`config.mk`:
```
export PLATFORM = ihp-sg13g2
export DESIGN_NAME = retire_monitor
export DESIGN_NICKNAME = d
export VERILOG_FILES = /design/src/rtl/retire_monitor.sv
export SDC_FILE = /design/constraint.sdc
export NUM_CORES = 1
export LEC_CHECK = 0
export ABC_AREA = 1
export BUFFER_PORTS_ARGS = -buffer_cell sg13g2_buf_2
export CORE_ASPECT_RATIO = 0.6
export CORE_MARGIN = 17
export CORE_UTILIZATION = 60
export DETAILED_ROUTE_END_ITERATION = 7
export GPL_ROUTABILITY_DRIVEN = 0
export HOLD_SLACK_MARGIN = 0.1
export PLACE_DENSITY = 0.82
export SLEW_MARGIN = 20
export SYNTH_ARGS = -nofsm -noshare
export SYNTH_HDL_FRONTEND = slang
export SYNTH_SLANG_ARGS = --single-unit
export TNS_END_PERCENT = 5
```
`constraint.sdc`:
```
create_clock -name i_clk -period 4.2 [get_ports i_clk]
set_clock_uncertainty 0.2 [all_clocks]
set_input_delay 1.05 -clock i_clk [delete_from_list [all_inputs] [get_ports i_clk]]
set_output_delay 1.05 -clock i_clk [all_outputs]
set_load 0.1 [all_outputs]
```
`src/rtl/retire_monitor.sv`:
```
// Passive commit-side monitor: counts retires/cycles, buffers retired PCs in a
// trace FIFO, and flags program halt (PC self-loop), retire stalls and bad PCs.
module retire_monitor #(
  parameter int unsigned TRACE_DEPTH = 8,
  parameter int unsigned HALT_REPEAT = 4,
  parameter int unsigned STALL_LIMIT = 64
) (
  input  logic        i_clk,
  input  logic        i_reset,
  input  logic [31:0] i_pc_debug,
  input  logic        i_insn_vld,
  input  logic        i_trace_rdy,
  output logic [31:0] o_trace_pc,
  output logic        o_trace_vld,
  output logic        o_overflow,
  output logic [31:0] o_retire_cnt,
  output logic [31:0] o_cycle_cnt,
  output logic        o_halt,
  output logic        o_error,
  output logic [1:0]  o_err_code
);

  localparam int unsigned AW = $clog2(TRACE_DEPTH);

  localparam logic [1:0] IDLE = 2'd0;
  localparam logic [1:0] RUN  = 2'd1;
  localparam logic [1:0] HALT = 2'd2;
  localparam logic [1:0] ERR  = 2'd3;

  logic [1:0]  state, state_n;
  logic [1:0]  code_n;
  logic [31:0] prev_pc;
  logic [31:0] rep_cnt, rep_n;
  logic [31:0] stall_cnt, stall_n;

  logic [AW:0] wr_ptr, rd_ptr, wr_n, rd_n, rd_plus;
  logic [31:0] mem [TRACE_DEPTH];
  logic [31:0] head_n;
  logic        live, push, pop, full, do_push;

  assign live    = (state == IDLE) || (state == RUN);
  assign push    = i_insn_vld && live;
  assign pop     = o_trace_vld && i_trace_rdy;
  assign full    = (wr_ptr[AW] != rd_ptr[AW]) && (wr_ptr[AW-1:0] == rd_ptr[AW-1:0]);
  // A pop in the same cycle frees the slot, so a full FIFO still accepts the push.
  assign do_push = push && (!full || pop);
  assign rd_plus = rd_ptr + (AW+1)'(1);
  assign wr_n    = do_push ? wr_ptr + (AW+1)'(1) : wr_ptr;
  assign rd_n    = pop ? rd_plus : rd_ptr;

  // Registered head: next-cycle view of the FIFO front, bypassing the new PC when it lands at the head.
  always_comb begin
    head_n = o_trace_pc;
    if (pop) begin
      if (do_push && (rd_plus == wr_ptr)) head_n = i_pc_debug;
      else                                head_n = mem[rd_plus[AW-1:0]];
    end else if (do_push && (wr_ptr == rd_ptr)) begin
      head_n = i_pc_debug;
    end
  end

  always_comb begin
    state_n = state;
    code_n  = o_err_code;
    rep_n   = rep_cnt;
    stall_n = stall_cnt;
    case (state)
      IDLE, RUN: begin
        if (i_insn_vld) begin
          stall_n = '0;
          rep_n   = ((state == RUN) && (i_pc_debug == prev_pc)) ? rep_cnt + 32'd1 : 32'd1;
          if (i_pc_debug[1:0] != 2'b00) begin
            state_n = ERR;
            code_n  = 2'd1;
          end else if (rep_n == HALT_REPEAT) begin
            state_n = HALT;
          end else begin
            state_n = RUN;
          end
        end else if (state == RUN) begin
          stall_n = stall_cnt + 32'd1;
          if (stall_n == STALL_LIMIT) begin
            state_n = ERR;
            code_n  = 2'd2;
          end
        end
      end
      HALT: begin
        if (i_insn_vld && (i_pc_debug != prev_pc)) begin
          state_n = ERR;
          code_n  = 2'd3;
        end
      end
      default: ;
    endcase
  end

  always_ff @(posedge i_clk) begin
    if (i_reset) begin
      state        <= IDLE;
      prev_pc      <= '0;
      rep_cnt      <= '0;
      stall_cnt    <= '0;
      wr_ptr       <= '0;
      rd_ptr       <= '0;
      o_trace_pc   <= '0;
      o_trace_vld  <= 1'b0;
      o_overflow   <= 1'b0;
      o_retire_cnt <= '0;
      o_cycle_cnt  <= '0;
      o_halt       <= 1'b0;
      o_error      <= 1'b0;
      o_err_code   <= '0;
    end else begin
      state       <= state_n;
      o_err_code  <= code_n;
      rep_cnt     <= rep_n;
      stall_cnt   <= stall_n;
      o_cycle_cnt <= o_cycle_cnt + 32'd1;
      if (push) begin
        prev_pc      <= i_pc_debug;
        o_retire_cnt <= o_retire_cnt + 32'd1;
      end
      if (push && full && !pop) o_overflow <= 1'b1;
      wr_ptr      <= wr_n;
      rd_ptr      <= rd_n;
      o_trace_vld <= (wr_n != rd_n);
      o_trace_pc  <= head_n;
      o_halt      <= (state_n == HALT);
      o_error     <= (state_n == ERR);
    end
  end

  always_ff @(posedge i_clk) begin
    if (do_push && !i_reset) mem[wr_ptr[AW-1:0]] <= i_pc_debug;
  end

endmodule
```
Word level (Yosys, flattened, before mapping) --
Memories as Yosys holds them, arrays and structs flattened. Index checks and enable logic that the tools add are counted.
Word-level totals: flip-flop bits (word level) 208, RAM bits 256, memories 1, output and inout bits 102
Operators by class: eq/ne operators 17, $add $sub $neg 6, reduce and logical (&&, ||, !) cells 25, multiplexer cells 23
Memories:
- mem | depth 8, width 32, read ports 1, clocked after memory_dff 0, wr ports 1, line 37 | logic [31:0] mem [TRACE_DEPTH];
Operators by type and width (number):
- two-way mux 32 bit | 6
- adder 32 x 1 -> 32 bit (second input constant) | 4
- == test 32 x 3 -> 1 bit (second input constant) | 1
- == test 32 bit | 1
- == test 32 x 7 -> 1 bit (second input constant) | 1
- != test 32 bit | 1
- two-way mux 2 bit | 11
- logical AND 1 bit | 11
- != test 3 bit (second input constant) | 3
- adder 4 x 1 -> 4 bit (second input constant) | 2
- == test 4 bit | 2
- two-way mux 4 bit | 2
- one-hot mux 2 bit (2 select lines) | 2
- nonzero test 2 bit | 4
- == test 2 bit (second input constant) | 3
- AND reduction 5 bit | 1
- != test 4 bit | 1
- AND reduction 2 bit | 2
- == test 3 bit | 1
- zero test 1 bit | 3
- == test 2 x 1 -> 1 bit (second input constant) | 1
- zero test 2 bit | 1
- logical OR 1 bit | 2
- two-way mux 1 bit | 2
- 3 further kinds | 3

Logic depth before layout (Yosys ltp) --
Gate-level depths: netlist (run 1).
depth after elaboration 9, mapped depth 38

Least setup slack after synthesis (run 1) --
OpenSTA, ideal clock, no wires.
kind input-to-reg, start point input i_insn_vld, end point register o_retire_cnt[31], arrival time 3.652 ns, stages on the path 38, buffers on the path 2, setup time 0.131 ns, data required time 3.869 ns, slack 0.217 ns, cell sequence buf_8 > inv_8 > nor2_2 > buf_8 > nand2_2 > inv_4 > nand2_2 > nor2b_2 > nand2_2 > nor2b_2 > nand2_2 > nor2b_2 > nand2_2 > nor2b_2 > nand2_2 > nor2b_2 > nand2_2 > nor2b_2 > [2 not listed] > nand2_2 > nor2b_2 > nand2_2 > nor2b_2 > nand2_2 > nor2b_2 > nand2_2 > nor2b_2 > nand2_2 > nor2b_2 > nand2_2 > nor2b_2 > nand2_2 > nor2b_2 > nand2_2 > nor2b_2 > o21ai_1 > a21oi_1
RTL lines:
- from (decl) | line 11 | input logic i_insn_vld,
- to (signal assigned) | line 122 | o_retire_cnt <= o_retire_cnt + 32'd1;
- to (decl) | line 16 | output logic [31:0] o_retire_cnt,

==> PnR_summary.wiki, run 1 <==
{| class="wikitable"
! Metric !! Value
|-
| TritonCTS clock tree || built
|-
| Multi-input gate area || 0.0148 mm^2
|-
| Measured slew at the worst slew-check pin || 0.498 ns
|-
| Final period utilization || 90.0%
|-
| Standard cell with the maximum stage delay on the critical path || sg13g2_buf_2
|-
| I/O Buffers || 137
|-
| Data required time at the worst endpoint || 4.18 ns
|-
| Critical Path Sink || o_retire_cnt[31]
|-
| Summed instance area of the synthesized netlist || 0.0399 mm^2
|-
| Violated checks || fanout limit
|-
| GRT Resource Usage Total || 12.9%
|-
| Number of optimization iterations in the first detailed-route pass || 5
|-
| Number of global-route vias before repair || 19800
|-
| Initial antenna violation count || 0
|-
| Footprint of the flip-flops and latches || 0.0227 mm^2
|-
| Family of cells with the greatest summed delay on the critical path || simple AND/OR/NAND/NOR gates
|-
| Max capacitance violation total || 0
|-
| Average routed wire per standard cell || 26.4 um
|-
| Setup_tns || 0 ns
|-
| Combinational Power Share || 11.0%
|-
| Min cycle time layout || 3.78 ns
|-
| Horizontal die dimension || 367 um
|-
| Critical path launch point type || input pin
|-
| Overflow left after global routing || 0
|-
| Worst Reg2Reg Path Length in Cells || 26
|-
| H-tree levels || 4
|-
| Number of buffers and inverters on the critical path || 3
|-
| Achievable Freq || 0.265 GHz
|-
| Result of the run || complete, but fails checks
|-
| Count of inserted tapcells || 0
|-
| Detailed-route vias per instance || 6.02
|-
| Endpoint arrival time on the critical path || 3.76 ns
|-
| Clock input transition at the sequential cells of the worst setup and hold paths || 0.02 ns
|-
| Chip Height || 234 um
|-
| Maximum number of pins on one net before global-route repair || 17
|-
| Most used cell along the critical path || sg13g2_nand2_2
|-
| Worst reg2reg setup slack || 0.43 ns
|-
| Switching Share || 19.7%
|-
| Worst-case headroom to the max-slew limit || 80.1%
|-
| Power per Cell Area || 247 mW/mm^2
|-
| Number of placement rows || 52
|-
| Critical path endpoint category || flop
|-
| Largest driver fanout on the critical path || 6
|-
| Endpoint of the worst register-to-register path || o_err_code[1]
|-
| Endpoints failing hold || 0
|-
| Tightest Hold Check Type || flop to flop
|-
| Total of fill cells in the finished design || 2656
|-
| Number of clock sinks seen by CTS || 464
|-
| Number of nets in the layout || 3291
|-
| Number of standard cells after synthesis || 2450
|-
| Final count of pins violating max slew || 0
|-
| Final Routed Wirelength || 86200 um
|-
| Residual DRC || 0
|-
| Overall power of the completed layout || 12300 uW
|-
| Share of post-route cells with drive strength above 1 || 9.67%
|-
| Switching power summed over all nets || 2430 uW
|-
| Clk Tree Root Cell || sg13g2_buf_16
|-
| Max-fanout violation count || 1
|-
| Final setup violation count || 0
|-
| Origin of the worst setup path || i_insn_vld
|-
| I/O pin count || 138
|-
| Stages on the worst setup path || 37
|-
| Worst ir drop on vdd || 6.24 mV
|-
| Fraction of power consumed by sequential logic || 55.3%
|-
| Synth warn || 1
|-
| Internal power of the cells || 9880 uW
|-
| Fraction of power consumed by the clock network || 33.7%
|-
| Total Die Area || 0.0858 mm^2
|-
| Delay of the slowest cell on the worst path || 0.10 ns
|-
| Core Footprint || 0.0654 mm^2
|-
| Inserted Diodes || 0
|-
| Max Root-Sink Buffers || 3
|-
| Distinct cell type count of the synthesized netlist || 31
|-
| Start of the worst register-to-register path || stall_cnt[1]
|-
| Post-cts resize count || 0
|-
| Residual antenna-violating net count after detailed routing || 0
|-
| Violation count after the first detailed-route iteration || 1536
|-
| Number of CTS-inserted buffers || 75
|-
| Half-perimeter wire length of the detailed placement result || 62600 um
|-
| Seq/Total Area, Yosys || 56.9%
|-
| Area grow syn2layout || 25.0%
|-
| Synthesized area per cell || 16.3 um^2
|-
| Insertion delay of the later-clocked pin in the worst-skew pair || 0.31 ns
|-
| Global-route wire length before repair || 135000 um
|-
| Leakage dissipation || 1.32 uW
|-
| Setup repair after global routing missed its margin || false
|-
| Setup CP Type || input pin to flop
|-
| Seq cells post-synth || 464
|-
| Initial Util || 61.1%
|-
| Vias after detailed routing || 19600
|}
==> power groups by stage <==
stage               Clock [uW]  Sequential, uW  Combinational, uW
floorplan                    0            7040                594
global placement             0            6820               1110
detailed placement           0            6840               1150
CTS                       4160            6790               1320
global route              4330            6830               1460
finish                    4150            6800               1360
==> registers in the layout (all words and copies together) (netlist names), 2 cells and up <==
| signal | count |
|---|---|
| mem | 256 |
| o_cycle_cnt | 32 |
| o_err_code | 2 |
| o_retire_cnt | 32 |
| o_trace_pc | 32 |
| prev_pc | 32 |
| rd_ptr | 4 |
| rep_cnt | 32 |
| stall_cnt | 32 |
| state | 2 |
| wr_ptr | 4 |
==> routing by layer <==
| layer | GRT usage (%) | vias to the layer above | wire [um] |
|---|---|---|---|
| Metal5 | 0 | - | 80 |
| Metal4 | 0.305 | 12 | 4630 |
| Metal3 | 20.8 | 757 | 37500 |
| Metal2 | 31.7 | 9122 | 43900 |
| Metal1 | - | 9717 | - |
==> per-stage QoR <==
| step | hold WS [ns] | util, % | instance area (um^2) | setup WS [ns] | instances |
|---|---|---|---|---|---|
| 2_1_floorplan | 0.0658 | - | 43300 | 0.217 | 2913 |
| 3_3_place_gp | 0.0756 | 68.3 | 44600 | 0.251 | 3081 |
| 3_5_place_dp | 0.0816 | 68.3 | 44600 | 0.104 | 3081 |
| 4_1_cts | 0.100 | 76.3 | 49900 | 0.399 | 3257 |
| 5_1_grt | 0.112 | 76.3 | 49900 | 0.0835 | 3259 |
| 6_report | 0.0967 | 76.3 | 49900 | 0.422 | 3259 |
==> worst register-to-register path, delay by kind of cell (launching register included) <==
kind          cells  stage delay (ns)
simple gates     24             2.93
flops             1             0.20
xor+xnor          1             0.17
buf+inv           1             0.12
==> final cells by class <==
class | instances | area share [%]
clock buffers | 81 | 7.37
inverters | 135 | 1.54
multi-input cells | 1642 | 29.6
flip-flops and latches | 464 | 45.6
tie cells | 464 | 6.75
repair buffers | 473 | 9.15
==> cell usage in the layout (no fill, tap or decap), types with 31 or more instances in the layout <==
master                synthesis  routed
sg13g2_dfrbpq_1             464     464
sg13g2_buf_2                  0     141
sg13g2_nor3_1                80      80
sg13g2_o21ai_1              370     370
sg13g2_nor2_1               137     137
sg13g2_buf_1                200     235
sg13g2_dlygate4sd3_1          0      95
sg13g2_nand2_1              472     472
sg13g2_xnor2_1               57      57
sg13g2_a22oi_1              103     103
sg13g2_nand4_1               36      36
sg13g2_inv_1                125     125
sg13g2_tiehi                  1     464
sg13g2_buf_16                 1      81
sg13g2_nand3_1               80      80
sg13g2_a21oi_1              152     152
sg13g2_nand2_2               31      31
==> cell usage after synthesis <==
library cell | instances | share of area [%]
sg13g2_tiehi | 1 | 0.018
sg13g2_buf_8 | 4 | 0.24
sg13g2_inv_1 | 125 | 1.7
sg13g2_a21oi_1 | 152 | 3.5
sg13g2_nor3_1 | 80 | 1.8
sg13g2_and2_1 | 3 | 0.068
sg13g2_nand3_1 | 80 | 1.8
sg13g2_o21ai_1 | 370 | 8.4
sg13g2_nand2_2 | 31 | 0.85
sg13g2_buf_1 | 200 | 3.6
sg13g2_nand3b_1 | 2 | 0.064
sg13g2_nand2_1 | 472 | 8.6
sg13g2_xnor2_1 | 57 | 2.1
sg13g2_nor2b_1 | 17 | 0.39
sg13g2_nand4_1 | 36 | 0.98
sg13g2_nor3_2 | 11 | 0.45
sg13g2_nand2b_1 | 19 | 0.43
sg13g2_inv_8 | 1 | 0.045
sg13g2_a21o_1 | 9 | 0.29
sg13g2_nor2_2 | 9 | 0.25
sg13g2_nor2_1 | 137 | 2.5
sg13g2_buf_4 | 3 | 0.11
sg13g2_xor2_1 | 13 | 0.47
sg13g2_nor4_1 | 2 | 0.055
sg13g2_nor2b_2 | 30 | 0.95
sg13g2_dfrbpq_1 | 464 | 57
sg13g2_a22oi_1 | 103 | 2.8
sg13g2_buf_16 | 1 | 0.11
sg13g2_inv_2 | 8 | 0.15
sg13g2_a221oi_1 | 9 | 0.33
sg13g2_inv_4 | 1 | 0.027
==> worst min path at each step <==
stage,slack [ns],cells past startpoint,endpoint,startpoint
finish,0.1,2,mem[7][26],mem[7][26]
global route,0.11,2,mem[6][5],mem[6][5]
CTS,0.10,2,mem[2][27],mem[2][27]
detailed placement,0.08,2,mem[4][2],mem[4][2]
global placement,0.08,2,mem[0][24],mem[0][24]
floorplan,0.07,2,mem[0][14],mem[0][14]
==> cell families after synthesis <==
logic type	Yosys count	synth area share, %
compound gates	643	15.3
simple gates	929	19.2
xor+xnor	70	2.55
other cells	1	0.0182
flops	464	56.9
buf+inv	343	6.02
==> timing repair <==
| item | in CTS | in global routing |
|---|---|---|
| hold buffers | 95 | 0 |
| hold endpoints to repair | 95 | 0 |
| setup buffers | 0 | 2 |
| endpoints found under the setup margin | 0 | 2 |
(Power assumes the default switching activity.)
==> run 2, diff against run 1 <==
Settings changed: CELL_PAD_IN_SITES_DETAIL_PLACEMENT from default to 0, CELL_PAD_IN_SITES_GLOBAL_PLACEMENT from default to 1, CORE_UTILIZATION 60 to 49, PLACE_DENSITY 0.82 to default, PLACE_DENSITY_LB_ADDON from default to 0.1.
==> PnR_summary.wiki, run 2 (synthesis gave the netlist of run 1 again) <==
{| class="wikitable"
! Metric !! Value
|-
| Violation count after the first detailed-route iteration || 807
|-
| Number of buffers and inverters on the critical path || 3
|-
| Endpoint arrival time on the critical path || 3.82 ns
|-
| Number of clock sinks seen by CTS || 464
|-
| Wire length on Metal2 || 42000 um
|-
| Metal4 WL || 2030 um
|-
| Endpoints failing hold || 0
|-
| Standard cell with the maximum stage delay on the critical path || sg13g2_buf_2
|-
| Critical path endpoint category || flop
|-
| GRT Resource Usage Total || 10.7%
|-
| Final period utilization || 91.4%
|-
| Achievable Freq || 0.260 GHz
|-
| Multi-input gate area || 0.0148 mm^2
|-
| Start of the worst register-to-register path || stall_cnt[1]
|-
| Largest register FFs || 256
|-
| Worst Reg2Reg Path Length in Cells || 26
|-
| Count of inserted tapcells || 0
|-
| Power per Cell Area || 244 mW/mm^2
|-
| Number of optimization iterations in the first detailed-route pass || 4
|-
| Footprint of the flip-flops and latches || 0.0227 mm^2
|-
| Half-perimeter wire length of the detailed placement result || 64000 um
|-
| Residual DRC || 0
|-
| Clk Tree Root Cell || sg13g2_buf_16
|-
| Commonest non-fill, non-tap cells in the layout || sg13g2_nand2_1 (472), sg13g2_dfrbpq_1 (464), sg13g2_tiehi (464)
|-
| Largest driver fanout on the critical path || 6
|-
| Number of nets in the layout || 3346
|-
| Max-fanout violation count || 1
|-
| Data required time at the worst endpoint || 4.18 ns
|-
| Global-route wire length before repair || 133000 um
|-
| Insertion delay of the later-clocked pin in the worst-skew pair || 0.32 ns
|-
| Result of the run || complete, but fails checks
|-
| Tightest Hold Check Type || flop to flop
|-
| Delay of the slowest cell on the worst path || 0.11 ns
|-
| Metal3 wire len || 41700 um
|-
| Inserted Diodes || 0
|-
| Most used cell along the critical path || sg13g2_nand2_2
|-
| Depth of the worst hold-timing path || 2
|-
| Final Routed Wirelength || 85800 um
|-
| Total Die Area || 0.103 mm^2
|-
| Vias after detailed routing || 18900
|-
| Overall power of the completed layout || 12400 uW
|-
| Residual antenna-violating net count after detailed routing || 0
|-
| Leakage dissipation || 2.09 uW
|-
| Total of fill cells in the finished design || 4014
|-
| Core Footprint || 0.0793 mm^2
|-
| Violated checks || fanout limit
|-
| Final count of pins violating max slew || 0
|-
| Setup_tns || 0 ns
|-
| Critical path launch point type || input pin
|-
| Max Root-Sink Buffers || 3
|-
| Post-placement worst setup slack || 0.0367 ns
|-
| Family of cells with the greatest summed delay on the critical path || simple AND/OR/NAND/NOR gates
|-
| Min cycle time layout || 3.84 ns
|-
| Stages on the worst setup path || 37
|-
| Maximum number of pins on one net before global-route repair || 17
|-
| Number of global-route vias before repair || 19900
|-
| Measured slew at the worst slew-check pin || 0.640 ns
|-
| Worst-case headroom to the max-slew limit || 74.5%
|-
| Critical Path Sink || o_retire_cnt[31]
|-
| Share of post-route cells with drive strength above 1 || 9.75%
|-
| Chip Height || 255 um
|-
| TritonCTS clock tree || built
|-
| H-tree levels || 4
|-
| Max capacitance violation total || 0
|-
| Setup repair after global routing missed its margin || false
|-
| Initial Util || 50.3%
|-
| Setup CP Type || input pin to flop
|-
| Number of placement rows || 57
|-
| I/O pin count || 138
|-
| Overflow left after global routing || 0
|-
| I/O Buffers || 137
|-
| Area grow syn2layout || 27.3%
|-
| Initial antenna violation count || 0
|-
| Detailed-route vias per instance || 5.69
|-
| Final setup violation count || 0
|-
| Number of CTS-inserted buffers || 75
|-
| Worst Setup Slack, final || 0.360 ns
|-
| Post-Place Cell Area || 0.0447 mm^2
|-
| Origin of the worst setup path || i_insn_vld
|-
| Clock input transition at the sequential cells of the worst setup and hold paths || 0.02 ns
|-
| Post-cts resize count || 0
|-
| Fin area || 0.0508 mm^2
|-
| Horizontal die dimension || 402 um
|-
| Worst ir drop on vdd || 5.26 mV
|-
| Highest routing layer actually used || Metal5
|-
| Worst reg2reg setup slack || 0.56 ns
|-
| Average routed wire per standard cell || 25.9 um
|-
| Endpoint of the worst register-to-register path || o_err_code[1]
|-
| Most common cell after layout, fill and taps aside || sg13g2_nand2_1
|}
run 2: cell count changes in the layout (fill, tap and decap cells not counted):
cell / before / now
sg13g2_buf_1: 235 / 227
sg13g2_buf_2: 141 / 146
sg13g2_buf_4: 2 / 5
sg13g2_dlygate4sd3_1: 95 / 150
run 2: report_power, final:
group          switching (uW)  internal (uW)
logic                     897            552
registers                 165           6620
clock network            1370           2800
run 2: worst min path at each step:
stage	from	to	slack, ns
6_report	mem[6][7]	mem[6][7]	0.1
5_1_grt	mem[4][21]	mem[4][21]	0.11
4_1_cts	mem[6][4]	mem[6][4]	0.10
3_5_place_dp	mem[0][24]	mem[0][24]	0.08
3_3_place_gp	mem[7][4]	mem[7][4]	0.08
2_1_floorplan	mem[0][14]	mem[0][14]	0.07
run 2: repair_timing:
action	CTS	global route
endpoints found under the hold margin	150	0
setup buffers	0	3
hold buffers	150	0
setup endpoints to repair	0	1
run 2: stage by stage:
stage               hold WS [ns]  cells  util (%)
floorplan                 0.0658   2913         -
global placement          0.0772   3080      56.3
detailed placement        0.0807   3080      56.3
CTS                        0.100   3311      64.0
global route               0.112   3314      64.1
finish                    0.0952   3314      64.1
run 2: worst register-to-register path, stage delays in order, from the launching register on:
cell	delay [ns]
sg13g2_dfrbpq_1	0.20
sg13g2_nand2_2	0.06
sg13g2_nor2_2	0.08
sg13g2_nand2_2	0.07
sg13g2_nor2b_2	0.09
sg13g2_nand3_1	0.13
sg13g2_nor2_2	0.13
sg13g2_nand3_1	0.14
sg13g2_nor2_2	0.08
sg13g2_nand2_2	0.08
sg13g2_nor3_2	0.15
sg13g2_nand4_1	0.22
sg13g2_nor3_2	0.13
sg13g2_nand3_1	0.11
sg13g2_buf_4	0.10
sg13g2_nor2_2	0.08
sg13g2_nand3_1	0.14
sg13g2_nor3_2	0.16
sg13g2_nand3_1	0.23
sg13g2_nor2_2	0.13
sg13g2_nand3_1	0.17
sg13g2_xor2_1	0.16
sg13g2_nand3_1	0.21
sg13g2_nand2_2	0.09
sg13g2_nand3_1	0.11
sg13g2_nand2_2	0.05
sg13g2_nor2_2	0.03
run 2: cell type report:
class	instances	area share, %
multi-input cells	1642	29.1
clock buffers	81	7.23
repair buffers	528	10.8
tie cells	464	6.63
inverters	135	1.51
flip-flops and latches	464	44.7
run 2: routing by layer:
| metal | vias up | track usage (%) |
|---|---|---|
| Metal1 | 9825 | - |
| Metal2 | 8713 | 23.7 |
| Metal3 | 330 | 19.4 |
| Metal4 | 5 | 0.126 |
| Metal5 | - | 0 |
==> run 3, diff against run 2 <==
Settings changed: CORE_UTILIZATION 49 to 50, CTS_BUF_LIST from default to sg13g2_buf_8, REMOVE_ABC_BUFFERS from default to 1.
==> PnR_summary.wiki, run 3 (synthesis gave the netlist of run 1 again) <==
{| class="wikitable"
! Metric !! Value
|-
| Clock input transition at the sequential cells of the worst setup and hold paths || 0.03 ns
|-
| Max-fanout violation count || 1
|-
| Share of post-route cells with drive strength above 1 || 10.2%
|-
| Horizontal die dimension || 399 um
|-
| Standard cell with the maximum stage delay on the critical path || sg13g2_nor2b_2
|-
| Setup repair after global routing missed its margin || false
|-
| Commonest non-fill, non-tap cells in the layout || sg13g2_nand2_1 (472), sg13g2_dfrbpq_1 (464), sg13g2_tiehi (464)
|-
| Average routed wire per standard cell || 25.8 um
|-
| Total of fill cells in the finished design || 4199
|-
| Global-route wire length before repair || 131000 um
|-
| Inserted Diodes || 0
|-
| Insertion delay of the later-clocked pin in the worst-skew pair || 0.34 ns
|-
| Residual DRC || 0
|-
| Power per Cell Area || 221 mW/mm^2
|-
| Area grow syn2layout || 21.2%
|-
| Worst ir drop on vdd || 9.59 mV
|-
| Footprint of the flip-flops and latches || 0.0227 mm^2
|-
| Detailed-route vias per instance || 5.63
|-
| Max Root-Sink Buffers || 3
|-
| Largest driver fanout on the critical path || 6
|-
| Post-placement worst setup slack || 0.0210 ns
|-
| Achievable Freq || 0.262 GHz
|-
| Worst hold-check slack || 0.0911 ns
|-
| Post-cts resize count || 0
|-
| Violated checks || fanout limit
|-
| Residual antenna-violating net count after detailed routing || 0
|-
| Worst-case headroom to the max-slew limit || 72.4%
|-
| Data required time at the worst endpoint || 4.21 ns
|-
| Number of CTS-inserted buffers || 75
|-
| Count of inserted tapcells || 0
|-
| Maximum number of pins on one net before global-route repair || 17
|-
| Final period utilization || 90.8%
|-
| Final setup violation count || 0
|-
| Setup_tns || 0 ns
|-
| Final count of pins violating max slew || 0
|-
| Half-perimeter wire length of the detailed placement result || 64300 um
|-
| Endpoints failing hold || 0
|-
| Number of nets in the layout || 3306
|-
| GRT Resource Usage Total || 10.7%
|-
| Clk Tree Root Cell || sg13g2_buf_8
|-
| Chip Height || 253 um
|-
| Number of global-route vias before repair || 19500
|-
| Number of setup buffers added after CTS || 0
|-
| Vias after detailed routing || 18400
|-
| Multi-input gate area || 0.0148 mm^2
|-
| H-tree levels || 4
|-
| Endpoint arrival time on the critical path || 3.83 ns
|-
| Worst Setup Slack, final || 0.387 ns
|-
| Number of placement rows || 57
|-
| Most common cell after layout, fill and taps aside || sg13g2_nand2_1
|-
| Tightest Hold Check Type || flop to flop
|-
| Measured slew at the worst slew-check pin || 0.692 ns
|-
| Most used cell along the critical path || sg13g2_nand2_2
|-
| Number of optimization iterations in the first detailed-route pass || 5
|-
| Delay of the slowest cell on the worst path || 0.12 ns
|-
| Setup CP Type || input pin to flop
|-
| Critical path endpoint category || flop
|-
| Core Footprint || 0.0785 mm^2
|-
| Number of clock sinks seen by CTS || 464
|-
| Min cycle time layout || 3.81 ns
|-
| Leakage dissipation || 2.11 uW
|-
| Max capacitance violation total || 0
|-
| Result of the run || complete, but fails checks
|-
| Total Die Area || 0.101 mm^2
|-
| Final Routed Wirelength || 84500 um
|-
| I/O pin count || 138
|-
| Final standard cell utilization of the core || 61.6%
|-
| Initial Util || 50.9%
|-
| Overflow left after global routing || 0
|-
| I/O Buffers || 137
|-
| Overall power of the completed layout || 10700 uW
|-
| Violation count after the first detailed-route iteration || 817
|-
| Initial antenna violation count || 0
|-
| TritonCTS clock tree || built
|-
| Largest register FFs || 256
|-
| Critical path launch point type || input pin
|}
run 3: cell types whose count changed in the layout (fill, tap and decap cells not counted):
cell | previous run | this run
sg13g2_buf_16 | 81 | 0
sg13g2_buf_8 | 0 | 81
sg13g2_dlygate4sd3_1 | 150 | 105
sg13g2_buf_2 | 146 | 153
sg13g2_buf_1 | 227 | 222
sg13g2_buf_4 | 5 | 8
run 3: per-layer routing:
metal	routed length, um	vias up	GRT usage, %
Metal5	37	-	0
Metal4	1390	3	0
Metal3	42900	245	20.3
Metal2	40200	8472	22.8
Metal1	-	9728	-
run 3: final timing paths:
check	from	endpoint	slack [ns]	cells past startpoint
setup / recovery	i_insn_vld	o_retire_cnt[31]	0.39	37
hold / removal	o_retire_cnt[31]	o_retire_cnt[31]	0.09	1
setup reg to reg	stall_cnt[1]	o_err_code[1]	0.48	25
hold reg to reg	o_retire_cnt[31]	o_retire_cnt[31]	0.09	1
run 3: repair_timing:
| action | in CTS | in global routing |
|---|---|---|
| hold buffers | 105 | 0 |
| setup endpoints to repair | 0 | 0 |
| endpoints found under the hold margin | 105 | 0 |
run 3: final cells by class:
class	count	share of cell area [%]
sequential	464	47.0
multi-input combinational	1642	30.5
timing repair buffer	488	9.98
tie	464	6.96
clock buffer	81	3.95
inverter	135	1.59
run 3: worst max-delay path, delay by kind of cell:
kind	cells	cell delay [ns]
compound gates	2	0.14
buf+inv	3	0.19
simple gates	32	2.46
run 3: per-stage QoR:
| step | cells | instance area, um^2 |
|---|---|---|
| finish | 3274 | 48400 |
| global route | 3274 | 48400 |
| CTS | 3274 | 48400 |
| detailed placement | 3088 | 44800 |
| global placement | 3088 | 44800 |
| floorplan | 2705 | 41600 |
run 3: where the power goes:
| part | internal [uW] | switching [uW] |
|---|---|---|
| registers | 6610 | 166 |
| clock network | 1420 | 1140 |
| logic | 489 | 884 |
| total | 8520 | 2190 |
